`config.mk`:
```
export PLATFORM = ihp-sg13g2
export DESIGN_NAME = pid_ahb_master
export DESIGN_NICKNAME = d
export VERILOG_FILES = /design/src/rtl/pid_ahb_pkg.sv /design/src/rtl/pid_ahb_cmd_fifo.sv /design/src/rtl/pid_ahb_master.sv
export SDC_FILE = /design/constraint.sdc
export NUM_CORES = 1
export LEC_CHECK = 0
export ABC_CLOCK_PERIOD_IN_PS = 5300
export BUFFER_PORTS_ARGS = -buffer_cell sg13g2_buf_2
export CAP_MARGIN = 15
export CORE_ASPECT_RATIO = 0.9
export CORE_UTILIZATION = 25
export DETAILED_ROUTE_END_ITERATION = 7
export GPL_TIMING_DRIVEN = 0
export HOLD_SLACK_MARGIN = 0.15
export PLACE_DENSITY_LB_ADDON = 0.12
export SYNTH_ARGS = -nofsm -noshare
export SYNTH_HDL_FRONTEND = slang
export SYNTH_SLANG_ARGS = --single-unit
```
`constraint.sdc`:
```
create_clock -name HCLK -period 5.3 [get_ports HCLK]
set_input_delay 1.06 -clock HCLK [delete_from_list [all_inputs] [get_ports HCLK]]
set_output_delay 1.06 -clock HCLK [all_outputs]
set_load 0.005 [all_outputs]
```
`src/rtl/pid_ahb_pkg.sv`:
```
// Shared AHB-Lite encodings, PID register map and command format for the
// PID accelerator bus initiator.
package pid_ahb_pkg;

  typedef enum logic [1:0] {
    HTRANS_IDLE   = 2'b00,
    HTRANS_NONSEQ = 2'b10
  } htrans_e;

  typedef enum logic [1:0] {
    HRESP_OKAY  = 2'b00,
    HRESP_ERROR = 2'b01
  } hresp_e;

  localparam logic [2:0] HSIZE_WORD    = 3'b010;
  localparam logic [2:0] HBURST_SINGLE = 3'b000;
  localparam logic [3:0] HPROT_DATA    = 4'b0011;

  localparam logic [11:0] REG_INITN  = 12'h000;
  localparam logic [11:0] REG_COEFF0 = 12'h004;
  localparam logic [11:0] REG_COEFF1 = 12'h008;
  localparam logic [11:0] REG_COEFF2 = 12'h00C;
  localparam logic [11:0] REG_COEFF3 = 12'h010;
  localparam logic [11:0] REG_COEFF4 = 12'h014;
  localparam logic [11:0] REG_COEFF5 = 12'h018;
  localparam logic [11:0] REG_DIN0   = 12'h01C;
  localparam logic [11:0] REG_DIN1   = 12'h020;

  typedef struct packed {
    logic        write;
    logic [11:0] addr;
    logic [31:0] wdata;
  } pid_cmd_t;

  localparam int CMD_W = $bits(pid_cmd_t);

  // Word-aligned bus address: byte-lane bits of the offset are dropped.
  function automatic logic [31:0] word_addr(input logic [31:0] base, input logic [11:0] offset);
    return base | {20'h0_0000, offset[11:2], 2'b00};
  endfunction

endpackage

```
`src/rtl/pid_ahb_cmd_fifo.sv`:
```
// Command FIFO between the client port and the AHB address phase; the head
// entry is visible combinationally so it can drive the address phase.
module pid_ahb_cmd_fifo
  import pid_ahb_pkg::*;
#(
  parameter int FIFO_DEPTH = 4
) (
  input  logic             HCLK,
  input  logic             HRESET,
  input  logic             push,
  input  logic [CMD_W-1:0] push_data,
  input  logic             pop,
  output logic [CMD_W-1:0] head,
  output logic             full,
  output logic             empty
);

  localparam int PW = $clog2(FIFO_DEPTH);
  localparam int CW = PW + 1;
  localparam logic [CW-1:0] FULL_CNT = CW'(FIFO_DEPTH);

  logic [CMD_W-1:0] mem_r [FIFO_DEPTH];
  logic [PW-1:0]    wr_ptr_r;
  logic [PW-1:0]    rd_ptr_r;
  logic [CW-1:0]    count_r;
  logic             push_s;
  logic             pop_s;

  assign full   = (count_r == FULL_CNT);
  assign empty  = (count_r == {CW{1'b0}});
  assign push_s = push & ~full;
  assign pop_s  = pop & ~empty;
  assign head   = mem_r[rd_ptr_r];

  // Storage, pointers and occupancy.
  always_ff @(posedge HCLK or posedge HRESET) begin
    if (HRESET) begin
      wr_ptr_r <= {PW{1'b0}};
      rd_ptr_r <= {PW{1'b0}};
      count_r  <= {CW{1'b0}};
      for (int i = 0; i < FIFO_DEPTH; i++) begin
        mem_r[i] <= {CMD_W{1'b0}};
      end
    end else begin
      if (push_s) begin
        mem_r[wr_ptr_r] <= push_data;
        wr_ptr_r        <= wr_ptr_r + 1'b1;
      end
      if (pop_s) begin
        rd_ptr_r <= rd_ptr_r + 1'b1;
      end
      case ({push_s, pop_s})
        2'b10:   count_r <= count_r + 1'b1;
        2'b01:   count_r <= count_r - 1'b1;
        default: count_r <= count_r;
      endcase
    end
  end

endmodule

```
`src/rtl/pid_ahb_master.sv`:
```
// AHB-Lite initiator issuing single pipelined word transfers from a queued
// command stream, with wait-state and two-cycle ERROR handling.
module pid_ahb_master
  import pid_ahb_pkg::*;
#(
  parameter logic [31:0] BASE_ADDR  = 32'h4000_0000,
  parameter int          FIFO_DEPTH = 4
) (
  input  logic        HCLK,
  input  logic        HRESET,
  input  logic        cmd_valid,
  output logic        cmd_ready,
  input  logic        cmd_write,
  input  logic [11:0] cmd_addr,
  input  logic [31:0] cmd_wdata,
  output logic        rsp_valid,
  output logic        rsp_err,
  output logic [31:0] rsp_rdata,
  output logic [31:0] HADDR,
  output logic [1:0]  HTRANS,
  output logic        HWRITE,
  output logic [2:0]  HSIZE,
  output logic [2:0]  HBURST,
  output logic [3:0]  HPROT,
  output logic        HMASTLOCK,
  output logic [31:0] HWDATA,
  input  logic [31:0] HRDATA,
  input  logic        HREADY,
  input  logic [1:0]  HRESP
);

  pid_cmd_t         push_cmd_s;
  pid_cmd_t         head_s;
  logic [CMD_W-1:0] head_bits_s;
  logic             full_s;
  logic             empty_s;
  logic             push_s;
  logic             pop_s;
  logic             nonseq_s;
  logic             err_s;

  logic             ready_en_r;
  logic             cancel_r;
  logic             dp_valid_r;
  logic             dp_write_r;
  logic [31:0]      dp_wdata_r;
  logic             rsp_valid_r;
  logic             rsp_err_r;
  logic [31:0]      rsp_rdata_r;

  assign push_cmd_s = '{write: cmd_write, addr: cmd_addr, wdata: cmd_wdata};
  assign head_s     = pid_cmd_t'(head_bits_s);

  // ready_en_r keeps the port closed until the first edge after reset.
  assign cmd_ready = ready_en_r & ~full_s;
  assign push_s    = cmd_valid & cmd_ready;
  assign nonseq_s  = ~empty_s & ~cancel_r;
  assign pop_s     = nonseq_s & HREADY;
  assign err_s     = (HRESP == HRESP_ERROR);

  pid_ahb_cmd_fifo #(
    .FIFO_DEPTH(FIFO_DEPTH)
  ) u_cmd_fifo (
    .HCLK     (HCLK),
    .HRESET   (HRESET),
    .push     (push_s),
    .push_data(push_cmd_s),
    .pop      (pop_s),
    .head     (head_bits_s),
    .full     (full_s),
    .empty    (empty_s)
  );

  // Address phase follows the FIFO head; it only advances on a pop.
  always_comb begin
    HTRANS = HTRANS_IDLE;
    HADDR  = BASE_ADDR;
    HWRITE = 1'b0;
    if (!empty_s) begin
      HADDR  = word_addr(BASE_ADDR, head_s.addr);
      HWRITE = head_s.write;
      if (nonseq_s) begin
        HTRANS = HTRANS_NONSEQ;
      end else begin
        HTRANS = HTRANS_IDLE;
      end
    end else begin
      HTRANS = HTRANS_IDLE;
      HADDR  = BASE_ADDR;
      HWRITE = 1'b0;
    end
  end

  assign HSIZE     = HSIZE_WORD;
  assign HBURST    = HBURST_SINGLE;
  assign HPROT     = HPROT_DATA;
  assign HMASTLOCK = 1'b0;
  assign HWDATA    = dp_wdata_r;

  // Data-phase register and error-cancel flag.
  always_ff @(posedge HCLK or posedge HRESET) begin
    if (HRESET) begin
      ready_en_r <= 1'b0;
      cancel_r   <= 1'b0;
      dp_valid_r <= 1'b0;
      dp_write_r <= 1'b0;
      dp_wdata_r <= 32'h0000_0000;
    end else begin
      ready_en_r <= 1'b1;
      // First ERROR cycle withdraws the pending address phase for one cycle.
      if (dp_valid_r && err_s && !HREADY) begin
        cancel_r <= 1'b1;
      end else if (HREADY) begin
        cancel_r <= 1'b0;
      end else begin
        cancel_r <= cancel_r;
      end
      if (HREADY) begin
        dp_valid_r <= pop_s;
        dp_write_r <= pop_s & head_s.write;
        dp_wdata_r <= (pop_s && head_s.write) ? head_s.wdata : 32'h0000_0000;
      end else begin
        dp_valid_r <= dp_valid_r;
        dp_write_r <= dp_write_r;
        dp_wdata_r <= dp_wdata_r;
      end
    end
  end

  // Completion pulse, one cycle after the data phase ends.
  always_ff @(posedge HCLK or posedge HRESET) begin
    if (HRESET) begin
      rsp_valid_r <= 1'b0;
      rsp_err_r   <= 1'b0;
      rsp_rdata_r <= 32'h0000_0000;
    end else if (dp_valid_r && HREADY) begin
      rsp_valid_r <= 1'b1;
      rsp_err_r   <= err_s;
      rsp_rdata_r <= dp_write_r ? 32'h0000_0000 : HRDATA;
    end else begin
      rsp_valid_r <= 1'b0;
      rsp_err_r   <= 1'b0;
      rsp_rdata_r <= 32'h0000_0000;
    end
  end

  assign rsp_valid = rsp_valid_r;
  assign rsp_err   = rsp_err_r;
  assign rsp_rdata = rsp_rdata_r;

endmodule
```
==> metrics.yaml, run 1 <==
status: "finished, final reports clean"
hold_ws_ns: 0.296
synth_mux_area_frac: 0.244
period_needed_ns: 2.96
rows: 69
r2r-start: "u_cmd_fifo.rd_ptr_r[0]"
synth-compound-area-share: 0.0259
antenna_cells: 0
min_path_cells: 2
clock_path_buffers: 3
finalHoldViolCount: 0
fanout_violations: 0
place.gp.congestion: 0.490
die_width_um: 330
crit_chain: "buf_4 -> buf_1 -> buf_1 -> buf_1 -> mux4_1 -> nor2b_1 -> buf_2"
cts_made_buffers: 41
root_buffer: "buf_16"
syn-cell-area_um2: 19600
ioPinCount: 196
power_density_nw_per_um2: 312
hp-start: "cancel_r"
p_leak_nw: 3490
r2r_setup_slack_ns: 3.48
maxSlewViolCount: 0
grt-ovfl-total: 0
path_class: "register to primary output"
avgSynthCellArea_um2: 27.8
dieHeight_um: 300
drc: 0
cp_top_family: "buffers and inverters"
grt_first_pass_wirelength_um: 61500
peakVddDrop_v: 0.00289
grt.total_usage: 0.0567
worst_slew_pin_slew_ns: 0.519
ys_seq_area_frac: 0.624
grt_pass1_vias: 7168
drt_iter0_drc: 148
setup_viol: 0
cts_hold_buf: 0
num_vias: 6199
cts_tree: "built"
first_pass_iters: 4
fin_crit_sh: 0.559
synth-simple-area-share: 0.0487
fin_tns_setup_ns: 0
coreArea_um2: 76700
wl_metal4_um: 47
worstReg2RegEnd: "HWDATA[1]"
synth_xor_area_frac: 0.00371
r2r_cells: 6
synth_cell_types: 29
antenna_found_initial: 0
taps: 0
wl_metal2_um: 21700
required_ns: 4.24
synth_seq_cells: 249
cts.repair.resized: 0
fmax_mhz: 337
hp-class: "register to register"
cpMaxStageDelayCell: "buf_1"
fillCellCount: 4889
critPathLaunchType: "register"
cts_setup_buffers: 0
clk_pin_slew_ns: 0.02
power_mw: 7.41
syn2layout_area_growth_pct: 21.3
cp-end-kind: "primary output"
worst-path-max-fanout: 8
ys.warnings.count: 1
start_util: 0.255
wl_metal3_um: 21500
cap_violations: 0
antenna_left: 0
slowest_delay_ns: 0.34
wl_per_cell_um: 42.5
skew_ns: 0.00823
drive_gt1_frac: 0.239
insertion_delay_ns: 0.26
syn_inst: 704
synth_comb_area_leader: "multiplexers"
grt_max_degree: 9
cp_data_arrival_time_ns: 1.90
routed_via_density: 6.10
crit_path_start: "u_cmd_fifo.rd_ptr_r[0]"
rsz0062_at_grt: "no"
io_buffers: 158
dpl.hpwl_um: 32500
die_area_um2: 99100
cp_common_cell: "buf_1"
crit_buf_inv: 5
relSlewSlack: 0.793
layout.nets: 1100
cts_sinks: 249
h-tree-depth: 3
wirelength_um: 43300
min_to: "cancel_r"
synth_flop_cell: "dfrbpq_1"
state kept, by name (all words and copies together) (netlist names):
register,count
HWDATA,32
cancel_r,1
dp_valid_r,1
dp_write_r,1
ready_en_r,1
rsp_err,1
rsp_rdata,32
rsp_valid,1
u_cmd_fifo.count_r,3
u_cmd_fifo.mem_r,172
u_cmd_fifo.rd_ptr_r,2
u_cmd_fifo.wr_ptr_r,2
layer usage:
metal   vias up  track usage  part of all wire
Metal3        6        0.103              0.50
Metal4        0            0            0.0011
Metal2     2898        0.125              0.50
Metal1     3295            -                 -
Metal5        -            0                 0
placed cells by master (no fill, tap or decap):
| master | n |
|---|---|
| nor3_1 | 1 |
| inv_2 | 1 |
| tiehi | 5 |
| nor2_2 | 2 |
| inv_1 | 5 |
| nor2_1 | 5 |
| a21oi_1 | 3 |
| buf_8 | 22 |
| a21o_1 | 33 |
| nor2b_1 | 45 |
| and3_1 | 1 |
| buf_2 | 168 |
| dfrbpq_1 | 249 |
| buf_16 | 42 |
| mux4_1 | 43 |
| nand2_1 | 4 |
| a21oi_2 | 1 |
| buf_1 | 122 |
| and2_1 | 35 |
| nor3_2 | 1 |
| nand3_1 | 3 |
| xor2_1 | 1 |
| nand4_1 | 1 |
| mux2_1 | 173 |
| xnor2_1 | 4 |
| o21ai_1 | 5 |
| buf_4 | 6 |
| nand3b_1 | 1 |
| tielo | 30 |
| nand2b_1 | 4 |
| or4_1 | 1 |
synth_stat cells, types with 2 or more instances:
master,n,area [um^2]
dfrbpq_1,249,12200
mux2_1,173,3140
nor2b_1,45,408
buf_1,43,312
mux4_1,43,1640
and2_1,35,318
a21o_1,33,419
buf_8,22,519
buf_2,10,90.7
buf_4,6,87.1
inv_1,5,27.2
nor2_1,5,36.3
o21ai_1,5,45.4
nand2_1,4,29.0
nand2b_1,4,36.3
xnor2_1,4,58.1
a21oi_1,3,27.2
nand3_1,3,27.2
nor2_2,2,21.8
power by group:
| part | switching, mW | internal, mW |
|---|---|---|
| registers | 0.246 | 3.65 |
| logic | 0.647 | 1.11 |
| clock network | 0.597 | 1.15 |
| total | 1.49 | 5.91 |
final cells by class:
cell class	instances	area [um^2]	area share
Tie cell	35	254	0.0107
Buffer	81	1010	0.0425
Inverter	5	29.0	0.00122
Sequential cell	249	12200	0.514
Multi-Input combinational cell	367	6310	0.266
Timing Repair Buffer	237	2010	0.0846
Clock inverter	1	5.44	0.000230
Clock buffer	42	1910	0.0803
cell families after synthesis:
| kind of cell | count (synthesis) |
|---|---|
| AOI/OAI and AO/OA | 42 |
| xor gates and xnor gates | 5 |
| buffers and inverters | 86 |
| DFF | 249 |
| muxes | 216 |
| other | 2 |
| and+or+nand+nor | 104 |
worst min-delay path: cells and delay by family (launching register included):
kind,cells,cell delay (ns)
simple gates,1,0.03
compound gates,1,0.05
flops,1,0.18
how the worst max path moves through the flow:
| stage | to | slack (ns) | depth (start not counted) |
|---|---|---|---|
| final | HADDR[11] | 2.34 | 7 |
| after floorplan | HWDATA[0] | 1.90 | 1 |
| after CTS | HADDR[11] | 2.21 | 7 |
| after global routing | HADDR[11] | 2.13 | 7 |
| after detailed placement | HADDR[11] | 2.53 | 7 |
| after global placement | u_cmd_fifo.mem_r[82] | 0.55 | 2 |
through the flow:
| step | setup slack (ns) | utilization | instances | cell area, um^2 |
|---|---|---|---|---|
| floorplan | 1.90 | - | 737 | 19800 |
| global placement | 0.545 | 0.277 | 895 | 21200 |
| detailed placement | 2.53 | 0.284 | 974 | 21800 |
| CTS | 2.21 | 0.309 | 1017 | 23700 |
| global route | 2.13 | 0.309 | 1017 | 23700 |
| finish | 2.34 | 0.309 | 1017 | 23700 |
(Power assumes the default switching activity.)
==> run 2, diff against run 1 <==
ABC_AREA = 1   (was default)
ABC_CLOCK_PERIOD_IN_PS = 2600   (was 5300)
clock period = 2.6 ns   (was 5.3 ns; I/O delays follow)
==> run 2 against run 1 <==
Combinational power increased by 110%. Non-clock buffer count increased by 70. Register-to-register slack got worse by 2.9 ns. Critical path depth increased by 3. Via count increased by 42%. Sequential cell count unchanged. Core utilization increased by 0.23 points. Wire length increased by 28%. Sequential share of layout area decreased by 1.9 points. Synthesized cell count increased by 66%. Total power increased by 100%. Clock power increased by 100%. Critical endpoint is now HADDR[10]. Largest cell class unchanged. Largest power group unchanged.
==> metrics.yaml, run 2 <==
dieHeight_um: 305
hold_ws_ns: 0.280
path_class: "register to primary output"
synth_seq_cells: 249
p_leak_nw: 3540
switching_share: 0.258
cap_violations: 0
final_common_cell: "nand2_1"
setup_viol: 0
yosysTopAreaCellShare: 0.604
fillCellCount: 5313
yosysTopAreaCell: "dfrbpq_1"
io_buffers: 158
required_ns: 2.08
peakVddDrop_v: 0.0197
drive_gt1_frac: 0.176
syn2layout_area_growth_pct: 21.9
antenna_cells: 0
cp-end-kind: "primary output"
p_int_mw: 11.2
wirelength_um: 55200
rsz0062_at_grt: "no"
largest_reg_flops: 172
syn_inst: 1171
maxSlewViolCount: 0
worst-path-max-fanout: 8
skew_ns: 0.00800
status: "finished, final reports clean"
die_area_um2: 102000
power_mw: 15.1
fanout_violations: 0
num_vias: 8825
grt-ovfl-total: 0
drc: 0
cts.repair.resized: 1
fin_crit_sh: 0.932
die_width_um: 335
clk_pin_slew_ns: 0.03
grt_first_pass_wirelength_um: 79200
antenna_left: 0
synth_area_leaders: "dfrbpq_1, nand2_1, o21ai_1"
avgSynthCellArea_um2: 17.3
synth_most_common_cell: "nand2_1"
ioPinCount: 196
pwr-share-clk: 0.237
syn-cell-area_um2: 20200
synth_flop_cell: "dfrbpq_1"
finalHoldViolCount: 0
worst_slew_pin_slew_ns: 0.486
relSlewSlack: 0.806
fmax_mhz: 413
cts_hold_buf: 0
antenna_found_initial: 0
root_buffer: "buf_16"
routed_via_density: 5.81
dpl.hpwl_um: 41900
rows: 70
grt_pass1_vias: 9801
h-tree-depth: 3
drt_iter0_drc: 306
synth_commonest_cells: "nand2_1, dfrbpq_1, o21ai_1"
critPathLaunchType: "register"
final-seq-area_um2: 12200
place.gp.congestion: 0.482
hp-class: "register to register"
cts_sinks: 249
power_density_nw_per_um2: 613
ys.warnings.count: 1
ys_seq_area_frac: 0.604
period_needed_ns: 2.42
p_sw_mw: 3.89
grt_max_degree: 9
multiInputGateArea_um2: 6030
largest_register: "u_cmd_fifo.mem_r"
wl_per_cell_um: 36.3
layout.nets: 1603
cts_made_buffers: 41
insertion_delay_ns: 0.26
coreArea_um2: 79100
synth_cell_types: 25
p_comb_frac: 0.241
clock_path_buffers: 3
first_pass_iters: 4
pwr-share-seq: 0.523
cts_tree: "built"
mostFrequentLayoutCells: "nand2_1, dfrbpq_1, o21ai_1, buf_2, buf_1"
grt.total_usage: 0.0704
cp_data_arrival_time_ns: 1.90
cts_setup_buffers: 0
start_util: 0.255
taps: 0
run 2: worst paths after layout:
path	cells past startpoint	end	slack [ns]	start
max in group asynchronous	7	HWDATA[23]	0.84	HRESET
setup reg to reg	11	u_cmd_fifo.mem_r[111]	0.63	u_cmd_fifo.count_r[0]
hold / removal	1	u_cmd_fifo.wr_ptr_r[0]	0.28	u_cmd_fifo.wr_ptr_r[0]
hold reg to reg	1	u_cmd_fifo.wr_ptr_r[0]	0.28	u_cmd_fifo.wr_ptr_r[0]
min in group asynchronous	4	u_cmd_fifo.mem_r[92]	0.85	HRESET
setup / recovery	10	HADDR[10]	0.18	u_cmd_fifo.rd_ptr_r[1]
run 2: cells by family (layout without fill, tap and decap cells):
logic type,after synthesis,in the layout,share of synthesized area
AOI/OAI and AO/OA,338,338,0.155
xor gates and xnor gates,6,6,0.00431
buffers and inverters,212,528,0.0972
DFF,249,249,0.604
other,2,35,0.000718
and+or+nand+nor,364,364,0.139
run 2: worst max-delay path, stage by stage (launching register included):
cell	delay, ns
dfrbpq_1	0.16
buf_2	0.14
inv_4	0.04
buf_1	0.20
buf_2	0.17
buf_2	0.18
buf_1	0.15
buf_2	0.18
nand3_1	0.11
a21oi_1	0.17
buf_2	0.13
run 2: per-layer routing:
layer   global-route usage  vias up  wire length, um
Metal2               0.152     4141            26600
Metal1                   -     4644                -
Metal5                   0        -                0
Metal3               0.130       40            28200
Metal4                   0        0              380
run 2: power by group through the flow:
stage / sequential [mW] / clock, mW / combinational [mW]
3_5_place_dp: 7.93 / 0 / 3.70
2_1_floorplan: 7.84 / 0 / 2.11
6_report: 7.89 / 3.57 / 3.63
5_1_grt: 8.01 / 3.77 / 4.14
3_3_place_gp: 7.94 / 0 / 3.46
4_1_cts: 7.90 / 3.62 / 3.71
run 2: per-stage QoR:
step	setup TNS [ns]	utilization	cells	setup WS (ns)	cell area (um^2)
floorplan	0	-	1204	0.777	20500
global placement	-0.325	0.277	1362	-0.0156	21900
detailed placement	0	0.287	1477	0.225	22700
CTS	0	0.311	1520	0.00846	24600
global route	0	0.311	1520	0.0180	24600
finish	0	0.311	1520	0.177	24600
run 2: area by class of cell:
| type | instances | area share |
|---|---|---|
| Buffer | 115 | 0.0581 |
| Multi-Input combinational cell | 708 | 0.245 |
| Tie cell | 35 | 0.0103 |
| Clock inverter | 1 | 0.000221 |
| Timing Repair Buffer | 273 | 0.0922 |
| Inverter | 97 | 0.0219 |
| Sequential cell | 249 | 0.495 |
| Clock buffer | 42 | 0.0773 |
==> run 3, diff against run 2 <==
RECOVER_POWER = 50   (was default)
==> run 3 against run 2 <==
Clock skew fell by 0.00056 ns. First-iteration DRC count decreased by 5.6%. Highest routed layer is now Metal5. Critical path depth is the same. Core utilization is 0.38 points lower. Combinational power fell by 3%. Largest cell class unchanged.
==> metrics.yaml, run 3 (synthesis results as in run 2) <==
layout.nets: 1603
largest_register: "u_cmd_fifo.mem_r"
first_pass_iters: 4
antenna_found_initial: 0
worst_slew_pin_slew_ns: 0.469
dieHeight_um: 305
maxSlewViolCount: 0
dp_cells: 1477
finalWorstSetupSlack_ns: 0.183
mostFrequentLayoutCells: "nand2_1, buf_1, dfrbpq_1, o21ai_1, buf_2"
largest_reg_flops: 172
start_util: 0.255
final_common_cell: "nand2_1"
cts_setup_buffers: 0
power_density_nw_per_um2: 616
rsz0062_at_grt: "no"
insertion_delay_ns: 0.26
cts_made_buffers: 41
h-tree-depth: 3
period_needed_ns: 2.42
r2r-start: "u_cmd_fifo.count_r[0]"
die_area_um2: 102000
fanout_violations: 0
fmax_mhz: 414
wl_metal2_um: 26500
path_class: "register to primary output"
grt.total_usage: 0.0704
grt_first_pass_wirelength_um: 79200
drt_iter0_drc: 289
antenna_left: 0
crit_chain: "buf_2 -> inv_4 -> buf_1 -> buf_2 -> buf_2 -> buf_1 -> buf_2 -> nand3_1 -> a21oi_1 -> buf_2"
place.gp.congestion: 0.482
ioPinCount: 196
coreArea_um2: 79100
grt-ovfl-total: 0
p_int_mw: 11.1
final-seq-area_um2: 12200
syn2layout_area_growth_pct: 20.4
num_vias: 8861
setup_viol: 0
cap_violations: 0
drc: 0
root_buffer: "buf_16"
grt_pass1_vias: 9801
slowest_delay_ns: 0.19
status: "finished, final reports clean"
wl_metal4_um: 398
cts_sinks: 249
io_buffers: 158
p_sw_mw: 3.87
wl_per_cell_um: 36.2
fin_crit_sh: 0.930
taps: 0
hp-start: "HWDATA[18]"
dp_slack_ns: 0.225
fillCellCount: 5337
crit_path_start: "u_cmd_fifo.rd_ptr_r[1]"
required_ns: 2.08
drive_gt1_frac: 0.114
worst-path-max-fanout: 8
cts_hold_buf: 0
skew_ns: 0.00744
crit_buf_inv: 8
cp_common_cell: "buf_2"
peakVddDrop_v: 0.0197
rows: 70
wirelength_um: 55100
die_width_um: 335
relSlewSlack: 0.813
p_comb_frac: 0.235
routed_via_density: 5.83
wl_metal3_um: 28200
finalNonFillerCells: 1520
grt_max_degree: 9
clk_pin_slew_ns: 0.03
dpl.hpwl_um: 41900
pwr-share-seq: 0.526
hp-class: "register to register"
p_leak_nw: 3540
cp_data_arrival_time_ns: 1.90
cts_tree: "built"
critPathLaunchType: "register"
cp-end-kind: "primary output"
antenna_cells: 0
switching_share: 0.258
finalHoldViolCount: 0
multiInputGateArea_um2: 6010
cp_top_family: "buffers and inverters"
clock_path_buffers: 3
cpMaxStageDelayCell: "buf_1"
pwr-share-clk: 0.238
run 3: cell types whose count changed in the layout (fill, tap and decap cells not counted):
cell	change
nor2_2	-2
nor2_1	+2
nor2b_2	-1
buf_16	-1
nor2b_1	+1
nand2_2	-1
buf_8	-2
buf_4	-11
buf_2	-75
buf_1	+89
nand2_1	+1
run 3: path summary, 6_finish.rpt:
kind | endpoint | slack, ns | depth (start not counted)
worst max-delay path | HADDR[10] | 0.18 | 10
worst min-delay path | HWDATA[18] | 0.28 | 2
worst max register to register | u_cmd_fifo.mem_r[111] | 0.48 | 11
worst min register to register | HWDATA[18] | 0.28 | 2
max in group asynchronous | HWDATA[23] | 0.83 | 7
min in group asynchronous | u_cmd_fifo.mem_r[92] | 0.87 | 4
run 3: power groups by stage:
stage / combinational [mW] / clock (mW) / sequential (mW)
detailed placement: 3.70 / 0 / 7.93
finish: 3.53 / 3.57 / 7.89
global route: 4.04 / 3.77 / 8.00
global placement: 3.46 / 0 / 7.94
floorplan: 2.11 / 0 / 7.84
CTS: 3.71 / 3.62 / 7.90
run 3: area by class of cell:
cell class | instances | area share
buffer | 115 | 0.0520
clock buffer | 42 | 0.0783
clock inverter | 1 | 0.000224
inverter | 97 | 0.0221
multi-input combinational | 708 | 0.247
sequential | 249 | 0.501
tie | 35 | 0.0104
timing repair buffer | 273 | 0.0884
run 3: metal layers:
metal   GRT usage  vias up  part of all wire
Metal5          0        -           0.00013
Metal4          0        3            0.0072
Metal3      0.130       51              0.51
Metal2      0.152     4169              0.48
Metal1          -     4638                 -
run 3: metrics by stage:
step                TNS (ns)  power (mW)  area (um^2)  hold slack [ns]   util
detailed placement         0        11.6        22700            0.274  0.287
global route               0        15.8        24300            0.296  0.308
floorplan                  0        9.95        20500            0.260      -
finish                     0        15.0        24300            0.283  0.308
CTS                        0        15.2        24600            0.284  0.311
global placement      -0.325        11.4        21900            0.274  0.277
run 3: worst min-delay path: cells and delay by family, from the launching register on:
kind,cells,cell delay (ns)
buf+inv,1,0.03
compound gates,1,0.04
flops,1,0.17
run 3: repair_timing:
item                       4_1_cts  5_1_grt
gates resized for setup          1        1
setup endpoints to repair        2        3
hold endpoints to repair         0        0
